This design was run with modified .lib files in place of the original ASAP7 PDK's. Gate delays, capacitances and power were changed (see the excerpt below), so these are not the results of the original ASAP7. The PDK's .lef, .gds and wire RC files are unchanged.

--- src/rtl/flag_checkpoint_regfile.sv ---
// Condition-flag register file with masked writes, write-to-read bypass and a
// checkpoint stack for saving/restoring flags around speculative branches.
module flag_checkpoint_regfile #(
    parameter int WIDTH = 3,
    parameter int DEPTH = 4,
    localparam int CW = $clog2(DEPTH + 1)
) (
    input  logic             clk,
    input  logic             rst,
    input  logic [WIDTH-1:0] wr_data,
    input  logic [WIDTH-1:0] wr_mask,
    input  logic             rd_en1,
    input  logic             rd_en2,
    output logic [WIDTH-1:0] rd_data1,
    output logic [WIDTH-1:0] rd_data2,
    input  logic             ckpt_push,
    input  logic             ckpt_pop,
    input  logic             ckpt_drop,
    output logic [CW-1:0]    ckpt_count,
    output logic             full,
    output logic             empty,
    output logic             err,
    input  logic             err_clr
);

    localparam int AW = (DEPTH > 1) ? $clog2(DEPTH) : 1;

    logic [WIDTH-1:0] flags_q, flags_d;
    logic [WIDTH-1:0] stack_q [DEPTH];
    logic [WIDTH-1:0] stack_d [DEPTH];
    logic [CW-1:0]    count_q, count_d;
    logic             err_q, err_d;

    logic             multi_op;
    logic             push_ok, pop_ok, drop_ok, err_event;
    logic [AW-1:0]    push_idx, top_idx;
    logic [WIDTH-1:0] merged, rd_src;

    assign full       = (count_q == CW'(DEPTH));
    assign empty      = (count_q == '0);
    assign ckpt_count = count_q;
    assign err        = err_q;

    assign push_idx = count_q[AW-1:0];
    assign top_idx  = push_idx - AW'(1);

    // NOTE: every signal written in always_comb gets a default first, so no path leaves it unassigned and no latch is inferred.
    always_comb begin
        multi_op  = (32'(ckpt_push) + 32'(ckpt_pop) + 32'(ckpt_drop)) > 32'd1;
        push_ok   = ckpt_push && !multi_op && !full;
        pop_ok    = ckpt_pop  && !multi_op && !empty;
        drop_ok   = ckpt_drop && !multi_op && !empty;
        err_event = multi_op
                 || (ckpt_push && full)
                 || ((ckpt_pop || ckpt_drop) && empty);

        merged = (flags_q & ~wr_mask) | (wr_data & wr_mask);
        // A restoring pop owns the next flag value, so nothing is forwarded.
        rd_src = pop_ok ? flags_q : merged;

        flags_d = pop_ok ? stack_q[top_idx] : merged;

        stack_d = stack_q;
        if (push_ok) begin
            stack_d[push_idx] = flags_q;
        end

        count_d = count_q;
        if (push_ok) begin
            count_d = count_q + CW'(1);
        end else if (pop_ok || drop_ok) begin
            count_d = count_q - CW'(1);
        end

        // A same-cycle error event wins over err_clr.
        err_d = err_event ? 1'b1 : (err_clr ? 1'b0 : err_q);
    end

    assign rd_data1 = rd_en1 ? rd_src : '0;
    assign rd_data2 = rd_en2 ? rd_src : '0;

    // NOTE: sequential state uses non-blocking assignments so all flops sample their _d values from the same pre-edge state.
    always_ff @(posedge clk or negedge rst) begin
        if (!rst) begin
            flags_q <= '0;
            count_q <= '0;
            err_q   <= 1'b0;
            // NOTE: the stack entries are reset too, so a restore after reset can never return stale pre-reset flags.
            for (int i = 0; i < DEPTH; i++) begin
                stack_q[i] <= '0;
            end
        end else begin
            flags_q <= flags_d;
            count_q <= count_d;
            err_q   <= err_d;
            stack_q <= stack_d;
        end
    end

endmodule

--- config.mk ---
export PLATFORM = asap7
export DESIGN_NAME = flag_checkpoint_regfile
export DESIGN_NICKNAME = d
export VERILOG_FILES = /design/src/rtl/flag_checkpoint_regfile.sv
export SDC_FILE = /design/constraint.sdc
export NUM_CORES = 1
export LEC_CHECK = 0
export BUFFER_PORTS_ARGS = -buffer_cell BUFx2_ASAP7_75t_R
export CAP_MARGIN = 40
export CORE_ASPECT_RATIO = 1.25
export CORE_MARGIN = 2
export CORE_UTILIZATION = 50
export CORNER = TC
export CTS_CLUSTER_SIZE = 10
export DETAILED_ROUTE_END_ITERATION = 8
export MAX_ROUTING_LAYER = M5
export PLACE_DENSITY = 0.73
export SYNTH_ARGS = -nofsm -noshare
export SYNTH_HDL_FRONTEND = slang
export SYNTH_SLANG_ARGS = --single-unit
export TC_NLDM_LIB_FILES = /design/modified/asap7sc7p5t_AO_RVT_TT_nldm_211120.lib /design/modified/asap7sc7p5t_INVBUF_RVT_TT_nldm_220122.lib /design/modified/asap7sc7p5t_OA_RVT_TT_nldm_211120.lib /design/modified/asap7sc7p5t_SIMPLE_RVT_TT_nldm_211120.lib /design/modified/asap7sc7p5t_SEQ_RVT_TT_nldm_220123.lib
export TNS_END_PERCENT = 10
--- constraint.sdc ---
# times in ps, capacitances in fF
create_clock -name clk -period 395 [get_ports clk]
set_input_delay 19.75 -clock clk [delete_from_list [all_inputs] [get_ports clk]]
set_output_delay 19.75 -clock clk [all_outputs]
set_load 5 [all_outputs]
--- asap7_excerpts/config.mk ---
# Excerpt of asap7/config.mk
# A value set with ?= is a default, which the design's own settings replace.
export DONT_USE_CELLS          = *x1p*_ASAP7* *xp*_ASAP7*
export DONT_USE_CELLS          += SDF* ICG*
export PLACE_DENSITY ?= 0.60
export MIN_ROUTING_LAYER       ?= M2
export MIN_CLK_ROUTING_LAYER   ?= M4
export MAX_ROUTING_LAYER       ?= M7
--- asap7_excerpts/tech.lef ---
# Excerpt of asap7/lef/asap7_tech_1x_201209.lef
LAYER M2
  TYPE ROUTING ;
  DIRECTION HORIZONTAL ;
  WIDTH 0.018 ;
  PITCH 0.045 0.036 ;
END M2
LAYER M3
  TYPE ROUTING ;
  DIRECTION VERTICAL ;
  PITCH 0.036 ;
  WIDTH 0.018 ;
END M3
LAYER M4
  TYPE ROUTING ;
  DIRECTION HORIZONTAL ;
  PITCH 0.048 ;
  WIDTH 0.024 ;
END M4
LAYER M5
  TYPE ROUTING ;
  DIRECTION VERTICAL ;
  PITCH 0.048 ;
  WIDTH 0.024 ;
END M5
LAYER M6
  TYPE ROUTING ;
  DIRECTION HORIZONTAL ;
  PITCH 0.064 ;
  WIDTH 0.032 ;
END M6
LAYER M7
  TYPE ROUTING ;
  DIRECTION VERTICAL ;
  PITCH 0.064 ;
  WIDTH 0.032 ;
  TYPE ROUTING ;
  DIRECTION VERTICAL ;
END M7
# Excerpt of asap7/lef/asap7sc7p5t_28_R_1x_220121a.lef
SITE asap7sc7p5t
  CLASS CORE ;
  SIZE 0.054 BY 0.270 ;
END asap7sc7p5t
--- asap7_excerpts/setRC.tcl ---
# Excerpt of asap7/setRC.tcl
# kohm/um and fF/um, for estimates until the routed wires are extracted.
set_layer_rc -layer M2 -resistance 4.62311E-02 -capacitance 1.84542E-01
set_layer_rc -layer M3 -resistance 3.63251E-02 -capacitance 1.53955E-01
set_layer_rc -layer M4 -resistance 2.03083E-02 -capacitance 1.89434E-01
set_layer_rc -layer M5 -resistance 1.93005E-02 -capacitance 1.71593E-01
set_layer_rc -layer M6 -resistance 1.18619E-02 -capacitance 1.76146E-01
set_layer_rc -layer M7 -resistance 1.25311E-02 -capacitance 1.47030E-01
set_wire_rc -signal -resistance 3.23151E-02 -capacitance 1.73323E-01
set_wire_rc -clock -resistance 5.13971E-02 -capacitance 1.44549E-01
--- asap7_excerpts/modified/cells.lib ---
/* modified .lib: these are not the original PDK's values */
/* Excerpt of the modified library that the flow read. Cells: for some kinds of gate, the type with
   the most instances after synthesis of the first run. It also covers part of the worst setup path
   after layout of the first run. Some of that path's arcs have their delay table, with only the
   index points near the path's slews and loads. Where several tables fit an arc's edges, the
   slowest sets its delay; tables that set no delay on this path are left out. Further tables are
   examples, with their first few index points only. All files have the units and conditions of the
   first. Everything else is left out. */
/* /design/modified/asap7sc7p5t_AO_RVT_TT_nldm_211120.lib (modified) */
library (asap7sc7p5t_AO_RVT_TT_nldm_211120) {
  delay_model : table_lookup;
  capacitive_load_unit (1,ff);
  leakage_power_unit : "1pW";
  time_unit : "1ps";
  voltage_unit : "1V";
  nom_voltage : 0.7;
  lu_table_template (delay_template_7x7_x1) {
    variable_1 : input_net_transition;
    variable_2 : total_output_net_capacitance;
  }
  cell (AOI21x1_ASAP7_75t_R) {
    area : 0.11664;
    leakage_power () {
      value : 258.996;
    }
    pin (Y) {
      direction : output;
      function : "(!A1 * !B) + (!A2 * !B)";
      timing () {
        related_pin : "A1";
        timing_sense : negative_unate;
        timing_type : combinational;
        cell_rise (delay_template_7x7_x1) {
          index_1 ("5, 10");
          index_2 ("0.36, 0.72");
          values ( \
            "5.59231, 6.63815", \
            "6.44592, 7.48184" \
          );
        }
      }
    }
    pin (A1) {
      direction : input;
      capacitance : 0.801014;
    }
    pin (A2) {
      direction : input;
      capacitance : 0.693568;
    }
    pin (B) {
      direction : input;
      capacitance : 0.816746;
    }
  }
}
/* /design/modified/asap7sc7p5t_INVBUF_RVT_TT_nldm_220122.lib (modified) */
library (asap7sc7p5t_INVBUF_RVT_TT_nldm_211120) {
  lu_table_template (delay_template_7x7_x1) {
    variable_1 : input_net_transition;
    variable_2 : total_output_net_capacitance;
  }
  cell (BUFx2_ASAP7_75t_R) {
    area : 0.0729;
    leakage_power () {
      value : 339.701;
    }
    pin (Y) {
      direction : output;
      function : "A";
      timing () {
        related_pin : "A";
        timing_sense : positive_unate;
        timing_type : combinational;
        cell_rise (delay_template_7x7_x1) {
          index_1 ("5, 10");
          index_2 ("2.88, 5.76");
          values ( \
            "16.8057, 21.764", \
            "18.2231, 23.2723" \
          );
        }
      }
    }
    pin (A) {
      direction : input;
      capacitance : 0.379338;
    }
  }
  cell (INVx1_ASAP7_75t_R) {
    area : 0.04374;
    leakage_power () {
      value : 91.0627;
    }
    pin (Y) {
      direction : output;
      function : "!A";
      timing () {
        related_pin : "A";
        timing_sense : negative_unate;
        timing_type : combinational;
        cell_rise (delay_template_7x7_x1) {
          index_1 ("5, 10");
          index_2 ("0.72, 1.44");
          values ( \
            "4.97315, 7.0857", \
            "6.26354, 8.36345" \
          );
        }
      }
    }
    pin (A) {
      direction : input;
      capacitance : 0.657124;
    }
  }
}
/* /design/modified/asap7sc7p5t_OA_RVT_TT_nldm_211120.lib (modified) */
library (asap7sc7p5t_OA_RVT_TT_nldm_211120) {
  lu_table_template (delay_template_7x7_x1) {
    variable_1 : input_net_transition;
    variable_2 : total_output_net_capacitance;
  }
  power_lut_template (power_template_7x7_x1) {
    variable_1 : input_transition_time;
    variable_2 : total_output_net_capacitance;
  }
  cell (OA21x2_ASAP7_75t_R) {
    area : 0.10206;
    leakage_power () {
      value : 455.224;
    }
    pin (Y) {
      direction : output;
      function : "(A1 * B) + (A2 * B)";
      internal_power () {
        related_pin : "B";
        when : "(!A1 * A2)";
        rise_power (power_template_7x7_x1) {
          index_1 ("5, 10");
          index_2 ("1.44, 2.88");
          values ( \
            "0.137306, 0.143941", \
            "0.134378, 0.140814" \
          );
        }
      }
    }
    pin (A1) {
      direction : input;
      capacitance : 0.399372;
    }
    pin (A2) {
      direction : input;
      capacitance : 0.421122;
    }
    pin (B) {
      direction : input;
      capacitance : 0.412311;
    }
  }
  cell (OAI22x1_ASAP7_75t_R) {
    area : 0.1458;
    pin (Y) {
      direction : output;
      function : "(!A1 * !A2) + (!B1 * !B2)";
      timing () {
        related_pin : "B2";
        timing_sense : negative_unate;
        timing_type : combinational;
        when : "(A1 * A2 * !B1)";
        cell_rise (delay_template_7x7_x1) {
          index_1 ("40, 80");
          index_2 ("0.72, 1.44, 2.88");
          values ( \
            "19.1477, 22.3889, 27.9922", \
            "25.2779, 29.5135, 36.9775" \
          );
        }
      }
    }
    pin (A1) {
      direction : input;
      capacitance : 0.770594;
    }
    pin (A2) {
      direction : input;
      capacitance : 0.869904;
    }
    pin (B1) {
      direction : input;
      capacitance : 0.704699;
    }
    pin (B2) {
      direction : input;
      capacitance : 0.807689;
    }
  }
}
/* /design/modified/asap7sc7p5t_SIMPLE_RVT_TT_nldm_211120.lib (modified) */
library (asap7sc7p5t_SIMPLE_RVT_TT_nldm_211120) {
  lu_table_template (delay_template_7x7_x1) {
    variable_1 : input_net_transition;
    variable_2 : total_output_net_capacitance;
  }
  power_lut_template (power_template_7x7_x1) {
    variable_1 : input_transition_time;
    variable_2 : total_output_net_capacitance;
  }
  cell (AND2x2_ASAP7_75t_R) {
    area : 0.08748;
    leakage_power () {
      value : 387.946;
    }
    pin (Y) {
      direction : output;
      function : "(A * B)";
      timing () {
        related_pin : "B";
        timing_sense : positive_unate;
        timing_type : combinational;
        cell_rise (delay_template_7x7_x1) {
          index_1 ("20, 40");
          index_2 ("1.44, 2.88");
          values ( \
            "15.8995, 18.2615", \
            "19.2625, 21.6823" \
          );
        }
      }
    }
    pin (A) {
      direction : input;
      capacitance : 0.396327;
    }
    pin (B) {
      direction : input;
      capacitance : 0.431584;
    }
  }
  cell (AND3x1_ASAP7_75t_R) {
    area : 0.08748;
    pin (Y) {
      direction : output;
      function : "(A * B * C)";
      timing () {
        related_pin : "C";
        timing_sense : positive_unate;
        timing_type : combinational;
        cell_rise (delay_template_7x7_x1) {
          index_1 ("80, 160");
          index_2 ("5.76, 11.52");
          values ( \
            "36.9979, 52.1547", \
            "41.4172, 56.6556" \
          );
        }
      }
    }
    pin (A) {
      direction : input;
      capacitance : 0.483599;
    }
    pin (B) {
      direction : input;
      capacitance : 0.453472;
    }
    pin (C) {
      direction : input;
      capacitance : 0.452878;
    }
  }
  cell (NAND2x1_ASAP7_75t_R) {
    area : 0.08748;
    leakage_power () {
      value : 145.064;
    }
    pin (Y) {
      direction : output;
      function : "(!A) + (!B)";
      timing () {
        related_pin : "A";
        timing_sense : negative_unate;
        timing_type : combinational;
        cell_rise (delay_template_7x7_x1) {
          index_1 ("5, 10");
          index_2 ("0.72, 1.44, 2.88");
          values ( \
            "6.64134, 8.53843, 12.2386", \
            "7.7392, 9.69856, 13.3864" \
          );
        }
      }
      internal_power () {
        related_pin : "B";
        rise_power (power_template_7x7_x1) {
          index_1 ("5, 10, 20");
          index_2 ("0.72, 1.44, 2.88");
          values ( \
            "0.164811, 0.171367, 0.176677", \
            "0.158327, 0.163464, 0.169405", \
            "0.151913, 0.155821, 0.161741" \
          );
        }
      }
    }
    pin (A) {
      direction : input;
      capacitance : 0.990183;
    }
    pin (B) {
      direction : input;
      capacitance : 0.990331;
    }
  }
  cell (NOR2x1_ASAP7_75t_R) {
    area : 0.08748;
    leakage_power () {
      value : 161.664;
    }
    pin (Y) {
      direction : output;
      function : "(!A * !B)";
    }
    pin (A) {
      direction : input;
      capacitance : 1.01137;
    }
    pin (B) {
      direction : input;
      capacitance : 1.02735;
    }
  }
  cell (NOR3x1_ASAP7_75t_R) {
    area : 0.16038;
    pin (Y) {
      direction : output;
      function : "(!A * !B * !C)";
      timing () {
        related_pin : "B";
        timing_sense : negative_unate;
        timing_type : combinational;
        cell_fall (delay_template_7x7_x1) {
          index_1 ("20, 40, 80");
          index_2 ("2.88, 5.76");
          values ( \
            "24.76, 35.0749", \
            "32.2871, 42.8319", \
            "43.1279, 56.8608" \
          );
        }
      }
    }
    pin (A) {
      direction : input;
      capacitance : 1.329;
    }
    pin (B) {
      direction : input;
      capacitance : 1.29099;
    }
    pin (C) {
      direction : input;
      capacitance : 1.24755;
    }
  }
  cell (OR3x1_ASAP7_75t_R) {
    area : 0.08748;
    leakage_power () {
      value : 180.779;
    }
    pin (Y) {
      direction : output;
      function : "(A) + (B) + (C)";
      timing () {
        related_pin : "A";
        timing_sense : positive_unate;
        timing_type : combinational;
        cell_rise (delay_template_7x7_x1) {
          index_1 ("5, 10");
          index_2 ("0.72, 1.44");
          values ( \
            "14.236, 17.5105", \
            "16.029, 19.2973" \
          );
        }
      }
    }
    pin (A) {
      direction : input;
      capacitance : 0.538273;
    }
    pin (B) {
      direction : input;
      capacitance : 0.503286;
    }
    pin (C) {
      direction : input;
      capacitance : 0.503547;
    }
  }
  cell (TIEHIx1_ASAP7_75t_R) {
    area : 0.04374;
    leakage_power () {
      value : 2.17455;
    }
    pin (H) {
      direction : output;
      function : "1";
    }
  }
  cell (XNOR2x2_ASAP7_75t_R) {
    area : 0.16038;
    leakage_power () {
      value : 491.997;
    }
    pin (Y) {
      direction : output;
      function : "(A * B) + (!A * !B)";
      timing () {
        related_pin : "A";
        timing_sense : positive_unate;
        timing_type : combinational;
        when : "B";
        cell_rise (delay_template_7x7_x1) {
          index_1 ("5, 10");
          index_2 ("1.44, 2.88, 5.76");
          values ( \
            "14.9705, 17.4971, 21.8358", \
            "15.7599, 18.286, 22.6257" \
          );
        }
      }
    }
    pin (A) {
      direction : input;
      capacitance : 0.992108;
    }
    pin (B) {
      direction : input;
      capacitance : 0.959155;
    }
  }
}
/* /design/modified/asap7sc7p5t_SEQ_RVT_TT_nldm_220123.lib (modified) */
library (asap7sc7p5t_SEQ_RVT_TT_nldm_220123) {
  lu_table_template (delay_template_7x7) {
    variable_1 : input_net_transition;
    variable_2 : total_output_net_capacitance;
  }
  power_lut_template (passive_power_template_7x1) {
    variable_1 : input_transition_time;
  }
  cell (DFFASRHQNx1_ASAP7_75t_R) {
    area : 0.37908;
    leakage_power () {
      value : 698.303;
    }
    pin (QN) {
      direction : output;
      function : "IQN";
      timing () {
        related_pin : "CLK";
        timing_sense : non_unate;
        timing_type : rising_edge;
        cell_rise (delay_template_7x7) {
          index_1 ("20, 40, 80");
          index_2 ("11.52, 23.04");
          values ( \
            "82.457, 117.301", \
            "86.678, 121.641", \
            "92.6972, 127.637" \
          );
        }
      }
    }
    pin (CLK) {
      direction : input;
      capacitance : 0.374948;
      internal_power () {
        when : "(!D * !RESETN * !SETN * !QN)";
        rise_power (passive_power_template_7x1) {
          index_1 ("5, 10");
          values ( \
            "0.242983, 0.240338" \
          );
        }
      }
    }
    pin (D) {
      direction : input;
      capacitance : 0.45496;
    }
    pin (RESETN) {
      direction : input;
      capacitance : 0.59923;
    }
    pin (SETN) {
      direction : input;
      capacitance : 0.874355;
    }
    ff (IQN,IQNN) {
      clear : "!SETN";
      clocked_on : "CLK";
      next_state : "!D";
      preset : "!RESETN";
    }
  }
}
# results with the modified .lib
=== Word level (Yosys, flattened, before mapping) ===
Cells that the tools add are included.
Widths: inputs -> output; s select.

* Muxes and demuxes: 14
* Order comparisons: 4
* Eq/ne operators: 1
* Add/subtract/negate cells: 5
* Reductions and logical operators: 19
* Bitwise logic cells: 6

{| class="wikitable"
|+ Operator list
! operator !! count
|-
| $mux 3 || 9
|-
| $bwmux 12 || 1
|-
| $logic_and 1x1->1 || 9
|-
| $and 3x3->3 || 2
|-
| $bmux 3 s2 || 1
|-
| $demux 3 s2 || 1
|-
| $ge 3x3->1 const B || 2
|-
| $not 2->3 || 2
|-
| $logic_or 1x1->1 || 4
|-
| $reduce_bool 2->1 || 2
|-
| $add 2x1->3 || 1
|-
| $add 3x1->3 const B || 1
|-
| $eq 3x3->1 const B || 1
|-
| $gt 3x1->1 const B || 1
|-
| $logic_not 1->1 || 3
|-
| $logic_not 3->1 || 1
|-
| $lt 3x1->1 const B || 1
|-
| $not 3->3 || 1
|-
| $or 3x3->3 || 1
|-
| $sub 3x1->3 const B || 1
|-
| $add 1x1->2 || 1
|-
| $mux 1 || 2
|-
| $sub 2x1->2 const B || 1
|}

* Bits of input ports: 14
* Output and inout bits: 12
* Bits in registers: 19
* Logic and storage cells: 56

=== Longest topological paths before layout ===
Gate-level depths: netlist of the first run.

* Depth in word-level cells: 9
* Mapped depth: 7
* Depth with buffers taken out: 4

=== Worst setup path after synthesis of the first run ===
OpenSTA, ideal clock, no wires.

* Kind: register -> output
* From: register count_q[2], in the netlist ckpt_count[2]
* To: output rd_data1[1]
* Data required time: 375.2 ps
* Path slack: 204.5 ps
* Stages on the path, launching flop included: 7
* Arrival: 170.7 ps
* Buffers on the path: 2
* Cell sequence: DFFASRHQNx1 -> BUFx2 -> AND3x1 -> BUFx3 -> NOR3x1 -> OAI22x1 -> AND2x2

* Word-level cells in the longest chain between the ends: 5

{| class="wikitable"
|+ RTL lines
! what !! RTL line !! text
|-
| start, declared || 31 || <nowiki>logic [CW-1:0] count_q, count_d;</nowiki>
|-
| start signal, assigned || 94 || <nowiki>count_q <= count_d;</nowiki>
|-
| $logic_not 3->1 || 40 || <nowiki>assign empty = (count_q == '0);</nowiki>
|-
| net empty || 21 || <nowiki>output logic empty,</nowiki>
|-
| $logic_not 1->1 || 51 || <nowiki>pop_ok = ckpt_pop && !multi_op && !empty;</nowiki>
|-
| $logic_and 1x1->1 || 51 ||
|-
| $mux 3 || 59 || <nowiki>rd_src = pop_ok ? flags_q : merged;</nowiki>
|-
| $mux 3 || 79 || <nowiki>assign rd_data1 = rd_en1 ? rd_src : '0;</nowiki>
|-
| end, declared || 14 || <nowiki>output logic [WIDTH-1:0] rd_data1,</nowiki>
|}

The timed path passes the listed nets, and every way through them passes these cells.

=== Final worst setup path of the first run ===
* From: register count_q[1], in the netlist ckpt_count[1]
* To: output rd_data1[1]

* Word-level cells in the longest chain between the ends: 5

{| class="wikitable"
|+ RTL lines
! what !! RTL line
|-
| $logic_not 3->1 || 40
|-
| $logic_not 1->1 || 51
|-
| $logic_and 1x1->1 || 51
|-
| $mux 3 || 59
|-
| $mux 3 || 79
|}

Every way passes these cells.

=== Use of the excerpt's cells after synthesis of the first run ===
{| class="wikitable"
|+ Cells by type
! cell !! count !! area (µm²)
|-
| DFFASRHQNx1 || 19 || 7.203
|-
| NAND2x1 || 18 || 1.575
|-
| OA21x2 || 15 || 1.531
|-
| BUFx2 || 15 || 1.094
|-
| INVx1 || 13 || 0.569
|-
| AND2x2 || 10 || 0.875
|-
| OR3x1 || 8 || 0.700
|-
| AOI21x1 || 6 || 0.700
|-
| NOR2x1 || 4 || 0.350
|-
| OAI22x1 || 3 || 0.437
|-
| NOR3x1 || 1 || 0.160
|-
| XNOR2x2 || 1 || 0.160
|-
| AND3x1 || 1 || 0.087
|-
| TIEHIx1 || 1 || 0.044
|-
| types not in the excerpt (14) || 42 || 5.088
|-
| all cells || 157 || 20.572
|}

=== Worst setup path after layout of the first run, arc by arc ===
With extracted wires. A load is pins plus wire; the timer also models wire resistance, so a delay can differ from the table's value at that load.

* Kind: register -> output
* Launch clock arrival: 33.8 ps

{| class="wikitable"
|+ Arcs
! cell !! arc !! edge in and out !! input wire delay (ps) !! input transition (ps) !! output load (fF) !! cell delay (ps) !! output arrival (ps)
|-
| DFFASRHQNx1 || CLK to QN || rise to rise || 0.0 || 23.3 || 13.88 || 89.5 || 123.3
|-
| AND3x1 || C to Y || rise to rise || 1.9 || 104.4 || 7.05 || 41.4 || 166.6
|-
| NOR3x1 || B to Y || rise to fall || 0.9 || 46.3 || 3.98 || 38.1 || 205.5
|-
| OAI22x1 || B2 to Y || fall to rise || 0.2 || 43.6 || 1.05 || 21.2 || 226.9
|-
| AND2x2 || B to Y || rise to rise || 0.1 || 25.2 || 0.49 || 15.2 || 242.2
|-
| BUFx2 || A to Y || rise to rise || 0.0 || 5.3 || 5.35 || 20.6 || 262.9
|}

* Arrival: 263.8 ps
* Data required time: 375.2 ps
* Path slack: 111.4 ps

# results with the modified .lib
==> results.yml, run 1 <==
cts:
  cts_tree: "built"
  cts-root-buf: "BUFx2"
  cts_sinks: 19
  cts_htree_levels: 1
  path_clk_slew_ps: 23
  cts_inserted_buffers: 3
  cts_setup_buffers: 0
  clock_path_buffers: 2
  clk_latency_ps: 34
routing:
  drt-m2-wl_um: 121
  m3_length_um: 209
  viasPerCell: 6.17
  initialDrtViolationCount: 79
  wl_per_cell_um: 1.69
  routed_wl_um: 393
  post-route-drc-count: 0
  dr_total_vias: 1431
  ant_nets: 0
  drt-pass1-iter-count: 3
  route.m4.wl_um: 36
timing:
  rsz0062_at_grt: "no"
  skew_ps: 2.45
  worst_slew_pin_slew_ps: 104
  setup_tns_ps: 0
  period_minus_slack_ps: 284
  post-route-period-util_pct: 71.8
  finalSetupViolCount: 0
  max_slew_margin_pct: 67.4
  drv_slew: 0
  final.setup.worst_slack_ps: 111
  fmax_mhz: 3530
  hold_viol_final: 0
layout:
  diodes: 0
  stdcell_count: 232
  syn_to_final_growth_pct: 11.4
  drive_above_1_share_pct: 39.0
  num-fill-cells: 224
  nets: 197
critical_path:
  worstSetupPathType: "flop to primary output"
  arrival_ps: 264
  r2r-start: "ckpt_count[1]$_DFFE_PN0P_"
  crit_chain: "AND3x1 > NOR3x1 > OAI22x1 > AND2x2 > BUFx2"
  crit_path_top_delay_cell: "DFFASRHQNx1"
  cp-endpoint: "rd_data1[1]"
  setup.worst_path.end_class: "primary output"
  reg2reg_slack_ps: 176
  critPathTopFamily: "simple AND/OR/NAND/NOR gates"
  cp_num_buf_inv: 1
  worst-path-max-fanout: 19
  cp-start-kind: "flop"
  rr_worst_depth: 4
  required_ps: 375
  path_depth: 5
  cp-startpoint: "ckpt_count[1]$_DFFE_PN0P_"
  cp_slowest_stage_delay_ps: 89
  worst_r2r_endpoint: "flags_q[1]$_DFF_PN0_"
place:
  gp_congestion: 0.553
  place_ws_ps: 153
  port_buffers: 25
  dp.cells: 227
  hpwlAfterDp_um: 324
yosys:
  yosysMostFrequentCell: "DFFASRHQNx1"
  synth_warnings: 1
  synthesis.instances: 157
  syn_area_um2: 20.6
  syn_avg_cell_area_um2: 0.131
  synth_seq_cells: 19
  synth_common_cells: "DFFASRHQNx1, NAND2x1, BUFx2, OA21x2, INVx1"
  synth_top_area_share_pct: 35.0
  ys_types: 28
  seq_area_frac_synth_pct: 35.0
  yosysTopAreaCell: "DFFASRHQNx1"
  synthTopCellsByArea: "DFFASRHQNx1, NAND2x1, OA21x2"
  async_flop_share_pct: 100
  synth_ff_type: "DFFASRHQNx1"
job:
  cap_violations: 0
global_routing:
  gr-total-overflow: 0
  grt_max_degree: 20
  first_global_vias: 1356
  grt_pass1_wl_um: 641
  globalRouteTotalUtil_pct: 5.81
floorplan:
  io_pins: 26
  row_count: 25
  start_util_pct: 53.8
  core_um2: 38.3
  die-width_um: 9.74
  die_h_um: 11.2
  die-area_um2: 109
pwr:
  p_leak_nw: 36.0
  ir_worst_vdd_mv: 3.26
  p_per_area_nw_per_um2: 9880
run_status:
  status: "finished clean"
hold_path:
  hold_class: "input port to async pin"
## registers in the layout, indices dropped and copies added (netlist names)
name and flops:
stack_q 12, ckpt_count 3, flags_q 3, err 1
## cells in the final DEF, fill, tap and decap left out
cell         synthesis  layout
AND2x2              10      10
TIEHIx1              1      19
OA21x2              15      15
XOR2x2               1       1
OA31x2               3       3
OR3x1                8       8
NOR3x1               1       1
OAI21x1              3       3
AO21x1               4       4
AOI211x1             1       1
AOI21x1              6       6
NAND2x1             18      18
OA22x2               1       1
OR4x1                2       2
DFFASRHQNx1         19      19
AND3x1               1       1
AND4x1               7       7
OR2x2                2       2
OR5x1                1       1
OA211x2              8       8
BUFx2               15      30
INVx1               13      13
NOR2x1               4       4
XNOR2x2              1       1
OAI22x1              3       3
AND5x1               1       1
## power by group
part | total [mW] | switching [mW] | internal, mW | leakage (nW)
Combinational | 0.0998 | 0.0520 | 0.0477 | 27.1
Clock | 0.0238 | 0.0145 | 0.00933 | 0.679
Sequential | 0.103 | 0.0252 | 0.0776 | 8.25
## worst register-to-register path: cells and delay by family, from the launching register on
kind             cells  stage delay, ps
AO/OA/AOI/OAI        1              15
AND/OR/NAND/NOR      3             114
flip-flops           1              87
## routing by layer
layer,track usage (%),part of all wire (%),vias to the layer above
M1,-,-,558
M2,8.33,31,781
M3,9.40,53,75
M4,1.30,9.2,17
M5,2.70,6.4,0
M6,-,0,0
M7,-,0,-
## cell families after synthesis
logic type / Yosys count / share of synthesized area, %
xor+xnor: 2 / 1.56
other cells: 1 / 0.213
flops: 19 / 35.0
simple gates: 55 / 24.7
compound gates: 44 / 25.7
buf+inv: 36 / 12.9
## final cells by class
type | count | area [µm²] | share of cell area, %
Sequential cell | 19 | 7.20 | 31.4
Tap cell | 50 | 1.46 | 6.36
Multi-Input combinational cell | 101 | 10.7 | 46.6
Clock buffer | 4 | 0.292 | 1.27
Timing Repair Buffer | 26 | 1.90 | 8.27
Inverter | 13 | 0.569 | 2.48
Tie cell | 19 | 0.831 | 3.63
## worst min path at each step
stage / start / to / depth (start not counted)
detailed placement: rst / flags_q[2]$_DFF_PN0_ / 1
CTS: rst / flags_q[2]$_DFF_PN0_ / 2
global placement: rst / flags_q[1]$_DFF_PN0_ / 1
finish: rst / flags_q[2]$_DFF_PN0_ / 2
floorplan: rst / ckpt_count[0]$_DFFE_PN0P_ / 0
global route: rst / flags_q[2]$_DFF_PN0_ / 2
## through the flow
step                      cell area (µm²)  power (mW)  utilization [%]  hold slack [ps]
after floorplan                      21.4       0.206                -             3.67
after global placement               22.6       0.202             58.9             31.1
after detailed placement             22.6       0.204             58.9             30.9
after CTS                            22.9       0.227             59.9             2.06
after global routing                 22.9       0.238             59.9             2.60
final                                22.9       0.226             59.9             2.43
## what timing repair did
action                    4_1_cts  5_1_grt
gates resized for setup         0        0
hold endpoints to repair       19        0
hold buffers                    1        0
Note: power is estimated with default switching activity, not from simulation.
==> run 2: changes to the inputs <==
--- a/config.mk
+++ b/config.mk
@@ -5,6 +5,7 @@
 export SDC_FILE = /design/constraint.sdc
 export NUM_CORES = 1
 export LEC_CHECK = 0
+export ABC_AREA = 1
 export BUFFER_PORTS_ARGS = -buffer_cell BUFx2_ASAP7_75t_R
 export CAP_MARGIN = 40
 export CORE_ASPECT_RATIO = 1.25
==> constraint.sdc (replaced) <==
# times in ps, capacitances in fF
create_clock -name clk -period 280 [get_ports clk]
set_input_delay 14 -clock clk [delete_from_list [all_inputs] [get_ports clk]]
set_output_delay 14 -clock clk [all_outputs]
set_load 5 [all_outputs]
# results with the modified .lib
==> results.yml, run 2 <==
run_status:
  status: "finished clean"
pwr:
  p_per_area_nw_per_um2: 19100
  p_leak_nw: 29.9
  ir_worst_vdd_mv: 7.11
  finalPower_mw: 0.426
layout:
  multi_input_area_um2: 9.67
  diodes: 0
  syn_to_final_growth_pct: 12.2
  design_area_um2: 22.3
  largest_reg_flops: 12
  ff_latch_area_um2: 7.20
  max_flop_register: "stack_q"
  drive_above_1_share_pct: 29.9
  nets: 192
  final_util_pct: 59.4
  stdcell_count: 227
  layout_commonest_cell: "BUFx2"
  num-fill-cells: 226
  final_cell_mix: "BUFx2, DFFASRHQNx1, TIEHIx1"
yosys:
  synth_top_area_share_pct: 36.2
  synth_ff_type: "DFFASRHQNx1"
  synthesis.instances: 145
  syn_avg_cell_area_um2: 0.137
  synth_common_cells: "DFFASRHQNx1, AO21x1, NOR2x1, INVx1"
  seq_area_frac_synth_pct: 36.2
  yosysTopAreaCell: "DFFASRHQNx1"
  yosysMostFrequentCell: "DFFASRHQNx1"
  ys_types: 26
  syn_area_um2: 19.9
  synthTopCellsByArea: "DFFASRHQNx1, AO21x1, NOR2x1"
  synth_seq_cells: 19
  async_flop_share_pct: 100
  synth_warnings: 1
timing:
  skew_ps: 3.07
  final.setup.worst_slack_ps: 36.4
  post-route-period-util_pct: 87.0
  rsz0062_at_grt: "no"
  max_slew_margin_pct: 79.5
  setup_tns_ps: 0
  period_minus_slack_ps: 244
  hold_slack_ps: 6.13
  drv_slew: 0
  finalSetupViolCount: 0
  hold_viol_final: 0
  worst_slew_pin_slew_ps: 65.4
  fmax_mhz: 4110
hold_path:
  hold_class: "input port to flop"
  whs_endpoint: "flags_q[0]$_DFF_PN0_"
  min_from: "wr_data[0]"
  whs_path_depth: 4
floorplan:
  io_pins: 26
  start_util_pct: 52.9
  core_um2: 37.5
  die_h_um: 11.0
  row_count: 25
  die-area_um2: 106
  die-width_um: 9.64
routing:
  post-route-drc-count: 0
  viasPerCell: 5.53
  ant_nets: 0
  dr_total_vias: 1256
  drt-pass1-iter-count: 2
  initialDrtViolationCount: 51
  routed_wl_um: 363
  wl_per_cell_um: 1.60
place:
  dp.cells: 220
  placed_cell_area_um2: 21.8
  port_buffers: 25
  hpwlAfterDp_um: 300
  place_ws_ps: 77.2
  gp_congestion: 0.497
critical_path:
  arrival_ps: 230
  required_ps: 266
  crit_chain: "AND2x4 > NAND2x2 > NAND3x1 > NAND2x1 > OAI21x1 > AND2x2 > BUFx2"
  critPathTopFamily: "simple AND/OR/NAND/NOR gates"
  cp_num_buf_inv: 1
  worstSetupPathType: "flop to primary output"
  setup.worst_path.end_class: "primary output"
  crit_path_top_delay_cell: "DFFASRHQNx1"
  rr_worst_depth: 6
  cp_slowest_stage_delay_ps: 73
  worst-path-max-fanout: 9
  worst_r2r_endpoint: "flags_q[1]$_DFF_PN0_"
  cp-start-kind: "flop"
  reg2reg_slack_ps: 97
  r2r-start: "ckpt_count[1]$_DFFE_PN0P_"
global_routing:
  grt_max_degree: 20
  grt_pass1_wl_um: 595
  globalRouteTotalUtil_pct: 5.63
  first_global_vias: 1267
  gr-total-overflow: 0
cts:
  cts-root-buf: "BUFx2"
  cts_setup_buffers: 0
  clk_latency_ps: 36
  cts_inserted_buffers: 3
  postCtsResizedCells: 0
  cts_htree_levels: 1
  clock_path_buffers: 2
  cts_tree: "built"
  path_clk_slew_ps: 25
  cts_sinks: 19
job:
  cap_violations: 0
-- run 2: cell count changes after synthesis, sizes merged, moves of 5 or more --
cell,previous run,this run
NOR2,4,19
BUF,23,18
OA211,8,0
AO21,4,17
OA21,15,1
OR3,8,0
NAND3,0,5
OAI21,3,9
NAND2,18,12
AND4,7,0
-- run 2: report_power, final --
part	switching [mW]	internal [mW]	total, mW
combinational	0.133	0.0959	0.229
sequential	0.0414	0.123	0.164
clock	0.0223	0.0111	0.0334
total	0.196	0.230	0.426
-- run 2: logic make-up (layout without fill, tap and decap cells) --
logic type	count (synthesis)	after routing	share of synthesized area, %
AOI/OAI and AO/OA	39	39	21.9
xor gates and xnor gates	1	1	0.807
buffers and inverters	35	49	14.9
DFF	19	19	36.2
other	1	19	0.220
and+or+nand+nor	50	50	25.9
-- run 2: cell type report --
class	instances	share of cell area [%]
clock inverter	1	0.261
multi-input combinational	90	43.3
tie	19	3.73
sequential	19	32.3
clock buffer	3	0.980
tap	50	6.54
timing repair buffer	28	9.15
inverter	17	3.73
-- run 2: layer usage --
| metal | global-route usage [%] | vias up | wire (µm) | share of wire [%] |
|---|---|---|---|---|
| M7 | - | - | 0 | 0 |
| M2 | 8.71 | 672 | 122 | 34 |
| M1 | - | 501 | - | - |
| M5 | 2.11 | 0 | 22 | 6.1 |
| M4 | 1.33 | 21 | 26 | 7.2 |
| M6 | - | 0 | 0 | 0 |
| M3 | 8.87 | 62 | 192 | 53 |
-- run 2: worst max-delay path by stage --
stage	slack (ps)	endpoint	cells after the start	startpoint
3_5_place_dp	77	rd_data2[2]	7	ckpt_count[1]$_DFFE_PN0P_
4_1_cts	35	rd_data2[2]	7	ckpt_count[1]$_DFFE_PN0P_
3_3_place_gp	81	rd_data2[0]	7	ckpt_count[1]$_DFFE_PN0P_
5_1_grt	27	rd_data2[1]	7	ckpt_count[1]$_DFFE_PN0P_
2_1_floorplan	116	rd_data1[0]	7	ckpt_count[0]$_DFFE_PN0P_
6_report	36	rd_data2[2]	7	ckpt_count[1]$_DFFE_PN0P_
-- run 2: repair_timing --
action	CTS	global route
hold endpoints to repair	20	0
setup endpoints to repair	0	0
hold buffers	3	0
-- run 2: worst reg2reg max path: cells and delay by family, from the launching register on --
kind	cells	stage delay [ps]
buffers and inverters	2	39
flip-flops	1	73
AO/OA/AOI/OAI	2	27
AND/OR/NAND/NOR	2	32
==> run 3: changes to the inputs <==
==> constraint.sdc (replaced) <==
# times in ps, capacitances in fF
create_clock -name clk -period 310 [get_ports clk]
set_input_delay 15.5 -clock clk [delete_from_list [all_inputs] [get_ports clk]]
set_output_delay 15.5 -clock clk [all_outputs]
set_load 5 [all_outputs]
# results with the modified .lib
==> results.yml, run 3 (synthesized netlist as in run 2, its figures left out) <==
cts:
  clk_latency_ps: 36
  postCtsResizedCells: 0
  clock_path_buffers: 2
  cts_htree_levels: 1
  cts-root-buf: "BUFx2"
  path_clk_slew_ps: 25
  cts_sinks: 19
  cts_tree: "built"
  cts_inserted_buffers: 3
pwr:
  clkPwrFrac_pct: 7.9
  ir_worst_vdd_mv: 5.97
  p_leak_nw: 29.9
  power_frac_seq_pct: 38.5
  p_per_area_nw_per_um2: 17200
  p_switching_mw: 0.177
  finalPower_mw: 0.385
  combPwrFrac_pct: 53.6
  p_int_mw: 0.207
  switching_share_pct: 46.1
timing:
  finalSetupViolCount: 0
  fmax_mhz: 4070
  skew_ps: 2.84
  hold_viol_final: 0
  final.setup.worst_slack_ps: 64.5
  max_slew_margin_pct: 79.8
  post-route-period-util_pct: 79.2
  rsz0062_at_grt: "no"
  worst_slew_pin_slew_ps: 64.7
  drv_slew: 0
  hold_slack_ps: 7.32
  period_minus_slack_ps: 246
  setup_tns_ps: 0
floorplan:
  die_h_um: 11.0
  io_pins: 26
  die-area_um2: 106
  core_um2: 37.5
  die-width_um: 9.64
  row_count: 25
  start_util_pct: 52.9
critical_path:
  required_ps: 295
  crit_path_top_delay_cell: "DFFASRHQNx1"
  cp_slowest_stage_delay_ps: 72
  worst-path-max-fanout: 9
  critPathTopFamily: "simple AND/OR/NAND/NOR gates"
  setup.worst_path.end_class: "primary output"
  cp-start-kind: "flop"
  worstSetupPathType: "flop to primary output"
  cp_num_buf_inv: 1
  crit_chain: "AND2x4 > NAND2x2 > NAND3x1 > NAND2x1 > OAI21x1 > AND2x2 > BUFx2"
  arrival_ps: 230
layout:
  diodes: 0
  syn_to_final_growth_pct: 12.2
  stdcell_count: 227
  final_cell_mix: "BUFx2, DFFASRHQNx1, TIEHIx1"
  nets: 192
  layout_commonest_cell: "BUFx2"
  drive_above_1_share_pct: 29.9
  design_area_um2: 22.3
  largest_reg_flops: 12
  max_flop_register: "stack_q"
  final_util_pct: 59.4
routing:
  dr_total_vias: 1261
  routed_wl_um: 358
  post-route-drc-count: 0
  ant_nets: 0
  viasPerCell: 5.56
  initialDrtViolationCount: 42
  wl_per_cell_um: 1.58
  drt-pass1-iter-count: 2
global_routing:
  globalRouteTotalUtil_pct: 5.56
  gr-total-overflow: 0
  grt_max_degree: 20
  first_global_vias: 1288
  grt_pass1_wl_um: 588
place:
  placed_cell_area_um2: 21.8
  gp_congestion: 0.497
  dp.cells: 220
  port_buffers: 25
  place_ws_ps: 105
  hpwlAfterDp_um: 300
run_status:
  status: "finished clean"
job:
  cap_violations: 0
hold_path:
  hold_class: "input port to flop"
==> run 3: cell counts in the layout (fill, tap and decap cells not counted) <==
Identical to the previous run, type by type.
==> run 3: power groups by stage <==
stage | Combinational (mW) | Sequential [mW] | Clock, mW
CTS | 0.208 | 0.149 | 0.0313
detailed placement | 0.207 | 0.151 | 0
global route | 0.218 | 0.151 | 0.0331
global placement | 0.204 | 0.150 | 0
floorplan | 0.232 | 0.137 | 0
finish | 0.206 | 0.148 | 0.0303
==> run 3: what timing repair did <==
| action | CTS | global route |
|---|---|---|
| endpoints found under the hold margin | 20 | 0 |
| hold buffers | 3 | 0 |
| setup buffers | 0 | 0 |
==> run 3: final timing paths <==
path                                           startpoint                     end  slack (ps)  depth (start not counted)
min in group asynchronous                             rst  stack_q[7]$_DFFE_PN0P_           9                          3
worst min register to register     stack_q[5]$_DFFE_PN0P_    flags_q[2]$_DFF_PN0_          52                          3
max in group asynchronous                             rst    flags_q[0]$_DFF_PN0_         285                          3
worst min-delay path                           wr_data[0]    flags_q[0]$_DFF_PN0_           7                          4
worst max register to register  ckpt_count[1]$_DFFE_PN0P_    flags_q[1]$_DFF_PN0_         127                          6
worst max-delay path            ckpt_count[1]$_DFFE_PN0P_             rd_data2[2]          64                          7
==> run 3: worst min-delay path, cell delays in order <==
cell and delay [ps]:
BUFx2 12, AO21x1 14, NAND2x1 8, OAI21x1 6
==> run 3: area by class of cell <==
type                            count  area, µm²
Inverter                           17      0.831
Timing Repair Buffer               28       2.04
Clock inverter                      1     0.0583
Sequential cell                    19       7.20
Multi-Input combinational cell     90       9.67
Fill cell                         220       15.2
Tie cell                           19      0.831
Clock buffer                        3      0.219
Tap cell                           50       1.46
==> run 3: routing by layer <==
| layer | GRT usage (%) | routed length (µm) | vias to the layer above | share of wire [%] |
|---|---|---|---|---|
| M5 | 2.23 | 24 | 0 | 6.7 |
| M2 | 8.50 | 123 | 680 | 34 |
| M3 | 8.79 | 185 | 59 | 52 |
| M6 | - | 0 | 0 | 0 |
| M1 | - | - | 501 | - |
| M7 | - | 0 | - | 0 |
| M4 | 1.25 | 26 | 21 | 7.3 |
